===== config.mk =====
export PLATFORM = ihp-sg13g2
export DESIGN_NAME = display_scan_counter
export DESIGN_NICKNAME = d
export VERILOG_FILES = /design/src/rtl/display_scan_counter.sv
export SDC_FILE = /design/constraint.sdc
export NUM_CORES = 1
export LEC_CHECK = 0
export BUFFER_PORTS_ARGS = -buffer_cell sg13g2_buf_1
export CAP_MARGIN = 10
export CORE_AREA = 18 18 81 84
export DETAILED_ROUTE_END_ITERATION = 10
export DIE_AREA = 0 0 99 102
export GPL_ROUTABILITY_DRIVEN = 0
export PLACE_DENSITY = 0.84
export SLEW_MARGIN = 20
export SYNTH_ARGS = -nofsm -noshare
export SYNTH_HDL_FRONTEND = slang
export SYNTH_SLANG_ARGS = --single-unit

===== constraint.sdc =====
create_clock -name i_clk -period 1.5 [get_ports i_clk]
set_clock_uncertainty 0.05 [all_clocks]
set_input_delay 0.075 -clock i_clk [delete_from_list [all_inputs] [get_ports i_clk]]
set_output_delay 0.075 -clock i_clk [all_outputs]
set_load 0.1 [all_outputs]

===== src/rtl/display_scan_counter.sv =====
// Row/column scan position counter for a ROWS x COLS display frame.
// Steps up or down on column/row requests, wraps or halts at frame end, and flags line/frame completion.
module display_scan_counter #(
    parameter int ROWS  = 21,
    parameter int COLS  = 32,
    parameter int ROW_W = $clog2(ROWS),
    parameter int COL_W = $clog2(COLS)
) (
    input  logic             i_clk,
    input  logic             i_rst,
    input  logic             i_en,
    input  logic             i_add_col,
    input  logic             i_add_row,
    input  logic             i_dir,
    input  logic             i_sat,
    input  logic             i_load,
    input  logic [ROW_W-1:0] i_load_row,
    input  logic [COL_W-1:0] i_load_col,
    output logic [ROW_W-1:0] o_row,
    output logic [COL_W-1:0] o_col,
    output logic             o_line_done,
    output logic             o_frame_done,
    output logic             o_halted
);

    localparam logic [ROW_W-1:0] ROW_MAX  = ROW_W'(ROWS - 1);
    localparam logic [COL_W-1:0] COL_MAX  = COL_W'(COLS - 1);
    localparam logic [ROW_W-1:0] ROW_ZERO = ROW_W'(0);
    localparam logic [COL_W-1:0] COL_ZERO = COL_W'(0);
    localparam logic [ROW_W-1:0] ROW_ONE  = ROW_W'(1);
    localparam logic [COL_W-1:0] COL_ONE  = COL_W'(1);

    typedef enum logic [0:0] {
        RUN  = 1'b0,
        HALT = 1'b1
    } state_t;

    state_t           state_r;
    state_t           state_s;
    logic [ROW_W-1:0] row_r;
    logic [ROW_W-1:0] row_s;
    logic [COL_W-1:0] col_r;
    logic [COL_W-1:0] col_s;
    logic             line_done_r;
    logic             line_done_s;
    logic             frame_done_r;
    logic             frame_done_s;

    logic [COL_W-1:0] col_start_s;
    logic [COL_W-1:0] col_end_s;
    logic             at_frame_edge_s;
    logic             row_step_s;

    // Direction-dependent line start/end and the frame-edge row for the next step
    always_comb begin
        col_start_s     = COL_ZERO;
        col_end_s       = COL_MAX;
        at_frame_edge_s = 1'b0;
        if (i_dir) begin
            col_start_s     = COL_MAX;
            col_end_s       = COL_ZERO;
            at_frame_edge_s = (row_r == ROW_ZERO);
        end else begin
            col_start_s     = COL_ZERO;
            col_end_s       = COL_MAX;
            at_frame_edge_s = (row_r == ROW_MAX);
        end
        row_step_s = i_add_row || (i_add_col && (col_r == col_end_s));
    end

    // Next-state, next-position and pulse logic; priority load > hold > row > col
    always_comb begin
        state_s      = state_r;
        row_s        = row_r;
        col_s        = col_r;
        line_done_s  = 1'b0;
        frame_done_s = 1'b0;
        if (i_load) begin
            row_s   = (i_load_row > ROW_MAX) ? ROW_MAX : i_load_row;
            col_s   = (i_load_col > COL_MAX) ? COL_MAX : i_load_col;
            state_s = RUN;
        end else if (!i_en || (state_r == HALT)) begin
            state_s = state_r;
        end else if (row_step_s) begin
            line_done_s = 1'b1;
            if (at_frame_edge_s) begin
                frame_done_s = 1'b1;
                if (i_sat) begin
                    // Park on the frame end instead of wrapping
                    row_s   = i_dir ? ROW_ZERO : ROW_MAX;
                    col_s   = col_end_s;
                    state_s = HALT;
                end else begin
                    row_s = i_dir ? ROW_MAX : ROW_ZERO;
                    col_s = col_start_s;
                end
            end else begin
                row_s = i_dir ? (row_r - ROW_ONE) : (row_r + ROW_ONE);
                col_s = col_start_s;
            end
        end else if (i_add_col) begin
            col_s = i_dir ? (col_r - COL_ONE) : (col_r + COL_ONE);
        end else begin
            state_s = state_r;
        end
    end

    // State, position and pulse registers
    always_ff @(posedge i_clk or posedge i_rst) begin
        if (i_rst) begin
            state_r      <= RUN;
            row_r        <= ROW_ZERO;
            col_r        <= COL_ZERO;
            line_done_r  <= 1'b0;
            frame_done_r <= 1'b0;
        end else begin
            state_r      <= state_s;
            row_r        <= row_s;
            col_r        <= col_s;
            line_done_r  <= line_done_s;
            frame_done_r <= frame_done_s;
        end
    end

    assign o_row        = row_r;
    assign o_col        = col_r;
    assign o_line_done  = line_done_r;
    assign o_frame_done = frame_done_r;
    assign o_halted     = (state_r == HALT);

endmodule


; ---- Yosys cells after proc, flatten, opt, wreduce, memory -nomap -nowiden
; Cells that the tools add are included.
[word_totals]
word_cells = 56
output_inout_bits = 13
ramBits = 0
romBits = 0
mem_count = 0
ff_bits = 13
inputBits = 18
latch_bits = 0
[op_classes]
mux = 31
div = 0
reduce_logical = 12
order_cmp = 1
mul = 0
n_bitwise = 0
n_eq_ne = 3
n_addsub = 4
shift = 0
[ops]
columns = operator, count
row1 = $mux 5, 18
row2 = $mux 1, 13
row3 = $add 5x1->5 const B, 2
row4 = $sub 5x1->5 const B, 2
row5 = $reduce_bool 2->1, 3
row6 = $eq 5x5->1, 1
row7 = $eq 5x5->1 const B, 1
row8 = $gt 5x5->1 const B, 1
row9 = $logic_not 5->1, 1
row10 = $reduce_and 2->1, 2
row11 = $reduce_and 4->1, 1
row12 = $reduce_bool 3->1, 1
row13 = $logic_or 1x1->1, 2
row14 = $ne 2x2->1 const B, 1
row15 = $logic_and 1x1->1, 1
row16 = $logic_not 1->1, 1

; ---- Longest topological paths before layout
[depth]
depth_word = 7
mapped_depth = 9

; ---- Least setup slack after synthesis
; No wires, ideal clock.
[synth_path]
kind = reg-to-reg
start = reg col_r[1], in the netlist o_col[1]
end = reg row_r[3], in the netlist o_row[3]
synth_period_minus_slack_ps = 1480
path_stages_with_launch = 8
slack_ps = 20
t_arrival_ps = 1292
path_buffers = 1
setup_time_ps = 138
path_cell_list = dfrbpq_1 -> or4_1 -> nand2_1 -> a221oi_1 -> buf_4 -> or2_2 -> inv_4 -> a221oi_1
[synth_between]
elab_chain_cells = 5
[synth_rtl]
columns = element, line_no
row1 = "start, declared", 42  ; logic [COL_W-1:0] col_r;
row2 = "start signal, assigned", 119  ; col_r <= col_s;
row3 = $eq 5x5->1, 68  ; row_step_s = i_add_row || (i_add_col && (col_r == col_end_s));
row4 = $logic_and 1x1->1, 68
row5 = $logic_or 1x1->1, 68
row6 = $reduce_bool 2->1 (no source line), --
row7 = $reduce_and 2->1 (no source line), --
row8 = "end signal, assigned", 118  ; row_r <= row_s;
row9 = "end, declared", 40  ; logic [ROW_W-1:0] row_r;
; No other way between the ends.
; A chain may end at the register's enable or synchronous reset.

; ---- Final worst setup path
[layout_path]
start = reg row_r[0], in the netlist o_row[0]
end = reg row_r[4], in the netlist o_row[4]
[layout_between]
elab_chain_cells = 6
elab_cells_between_ends = 10
classes_between = add/sub (2) / eq/ne (1) / mux (6) / reduce/logical (1)
[layout_rtl]
columns = element, line_no
row1 = $add 5x1->5 (tied with other cells), 98  ; row_s = i_dir ? (row_r - ROW_ONE) : (row_r + ROW_ONE);
row2 = $mux 5 or $mux 1 (tied branches), "98, 59"
row3 = $mux 5 (*), 86  ; if (at_frame_edge_s) begin
row4 = $mux 5 (*), 84  ; end else if (row_step_s) begin
row5 = $mux 5 (*), 82  ; end else if (!i_en || (state_r == HALT)) begin
row6 = $mux 5 (*), 78  ; if (i_load) begin
; Every way passes the cells marked *; elsewhere a longest branch is shown, timed or not. The select of a mux whose other input is x is not followed.

==> flow_summary.json <==
{
  "maxSlewViolCount": 0,
  "cts_inserted_buffers": 3,
  "via_per_inst": 6.21,
  "hold_slack_ps": 37.5,
  "worstReg2RegStart": "o_row[0]",
  "vias": 1130,
  "peakVddDrop_mv": 3.35,
  "worst_pin_slew_ps": 422,
  "worstHoldStart": "i_en",
  "synth_compound_area_frac": 0.258,
  "io_buffers": 30,
  "layout_common_cells": "buf_1 (41), a21oi_1 (18), o21ai_1 (15)",
  "avgSynthCellArea_um2": 13.8,
  "yosysTopAreaCell": "dfrbpq_1",
  "crit_path_max_incr_delay_ps": 270,
  "post-route-util": 0.552,
  "setup_tns_ps": 0,
  "power_density_nw_per_um2": 519,
  "start_util": 0.495,
  "cp.arrival_ps": 1300,
  "yosys_warnings": 1,
  "relSlewSlack": 0.832,
  "fanout_violations": 0,
  "rsz0062_at_grt": "no",
  "cts_sinks": 13,
  "hpwl_mm": 3.39,
  "die_w_um": 99,
  "cts_resized": 0,
  "post_drt_wl_per_cell_um": 22.3,
  "die_area_um2": 10100,
  "path_clk_slew_ps": 80,
  "synth-simple-area-share": 0.245,
  "core_area_um2": 4010,
  "synth_area_leaders": "dfrbpq_1 (32%), a21oi_1 (8.2%), o21ai_1 (6.9%)",
  "drive_gt1_frac": 0.0440,
  "synth_comb_area_leader": "compound AO/OA/AOI/OAI gates",
  "cts_max_level": 1,
  "rows": 17,
  "cts_tree": "built",
  "synthCells": 144,
  "rr_endpoint": "o_row[4]",
  "area_delta_synth_final_pct": 11.3,
  "first_pass_iters": 4,
  "grt_pass1_vias": 1074,
  "clk_path_buf_depth": 2,
  "n_tap_cell": 0,
  "startpoint": "o_row[0]",
  "min_period_ps": 1300,
  "grt_use_total": 0.0564,
  "ant_nets": 0,
  "grt_max_degree": 9,
  "layout.nets": 201,
  "outcome": "finished clean",
  "final_common_cell": "buf_1",
  "path_cells": "buf_1, and2_1, a21o_1, a221oi_1, nor3_1, xnor2_1, o21ai_1",
  "hold_viol": 0,
  "crit_family": "simple AND/OR/NAND/NOR gates",
  "cp_slowest_cell": "dfrbpq_1",
  "power.total_w": 0.00115,
  "synthMuxAreaShare": 0.0274,
  "first_iter_violations": 62,
  "syn-num-nets": 162,
  "hold_path_class": "primary input to register",
  "synth-seq-area-share": 0.321,
  "antenna_found_initial": 0,
  "r2r_slack_ps": 200,
  "cp_max_fo": 6,
  "antenna_cells": 0,
  "setup_viol": 0,
  "yosys_register_bits": 13,
  "drv_cap": 0,
  "clock-root-buffer": "buf_2",
  "grt_overflow_total": 0,
  "ys_types": 32,
  "r2r_cells": 7,
  "cp.depth": 7,
  "critPathBufInv": 1,
  "die_h_um": 102,
  "leakage_nw": 120,
  "drc_errors": 0,
  "routed_wl_mm": 4.06,
  "synthDominantCellAreaShare": 0.321,
  "clk_latency_ps": 170,
  "start_kind": "register",
  "endpoint": "o_row[4]",
  "grt_pass1_wl_mm": 6.57,
  "synth_xor_area_frac": 0.0585,
  "criticalPathCategory": "register to register",
  "cp.required_ps": 1500,
  "ios": 31,
  "min_period_over_period": 0.866,
  "ys.flop_type": "dfrbpq_1",
  "timing.fmax_mhz": 770,
  "synth_area_um2": 1990,
  "crit_path_end_kind": "register"
}
==> cell usage after synthesis (all sizes together) (3+ instances only) <==
cell and count:
xor2 3, or3 3, dfrbpq 13, a21oi 18, nor2b 9, nand2 13, a21o 6, nor2 5
or2 3, xnor2 5, a22oi 6, a221oi 5, mux2 3, and2 4, inv 8, nand2b 4
buf 9, o21ai 15, nor3 7
==> power breakdown <==
group	switching (W)	internal, W	total, W
logic	0.000334	0.000137	0.000471
registers	0.0000412	0.000521	0.000563
clock network	0.0000709	0.0000423	0.000113
==> sequential cells by signal, summed over array words and instances (netlist names) <==
signal        flops
o_col             5
o_row             5
o_frame_done      1
o_halted          1
o_line_done       1
==> metal layers <==
layer   vias to the layer above  GRT usage  wire [um]
Metal3                       47     0.0717       1560
Metal1                      590          -          -
Metal4                        0   0.000470        199
Metal5                        -          0          0
Metal2                      493      0.163       2300
==> timing repair <==
action	CTS	global route
hold endpoints to repair	1	0
setup buffers	0	0
hold buffers	1	0
==> cell families after synthesis <==
kind of cell | count (synthesis)
compound gates | 50
flops | 13
xor+xnor | 8
simple gates | 53
mux | 3
buf+inv | 17
==> area by class of cell <==
class / count / area, um^2
Multi-Input combinational cell: 114 / 1170
Inverter: 8 / 49.0
Clock inverter: 1 / 5.44
Sequential cell: 13 / 637
Timing Repair Buffer: 43 / 323
Fill cell: 242 / 1800
Clock buffer: 3 / 27.2
==> how the worst min path moves through the flow <==
| stage | endpoint | slack [ps] | cells after the start |
|---|---|---|---|
| 2_1_floorplan | o_row[3] | 150 | 2 |
| 3_3_place_gp | o_halted | 170 | 2 |
| 3_5_place_dp | o_halted | 170 | 2 |
| 4_1_cts | o_halted | 30 | 3 |
| 5_1_grt | o_halted | 30 | 3 |
| 6_report | o_halted | 40 | 3 |
==> tightest hold or removal path, delay by kind of cell <==
| family | cells | cell delay, ps |
|---|---|---|
| buffers and inverters | 1 | 60 |
| and+or+nand+nor | 1 | 50 |
| AOI/OAI and AO/OA | 1 | 50 |
==> stage by stage <==
step / instance area, um^2 / worst slack (ps) / instances
2_1_floorplan: 1990 / 19.7 / 144
3_3_place_gp: 2160 / 245 / 177
3_5_place_dp: 2160 / 158 / 177
4_1_cts: 2210 / 219 / 182
5_1_grt: 2210 / 84.4 / 182
6_report: 2210 / 201 / 182
(Power assumes the default switching activity.)
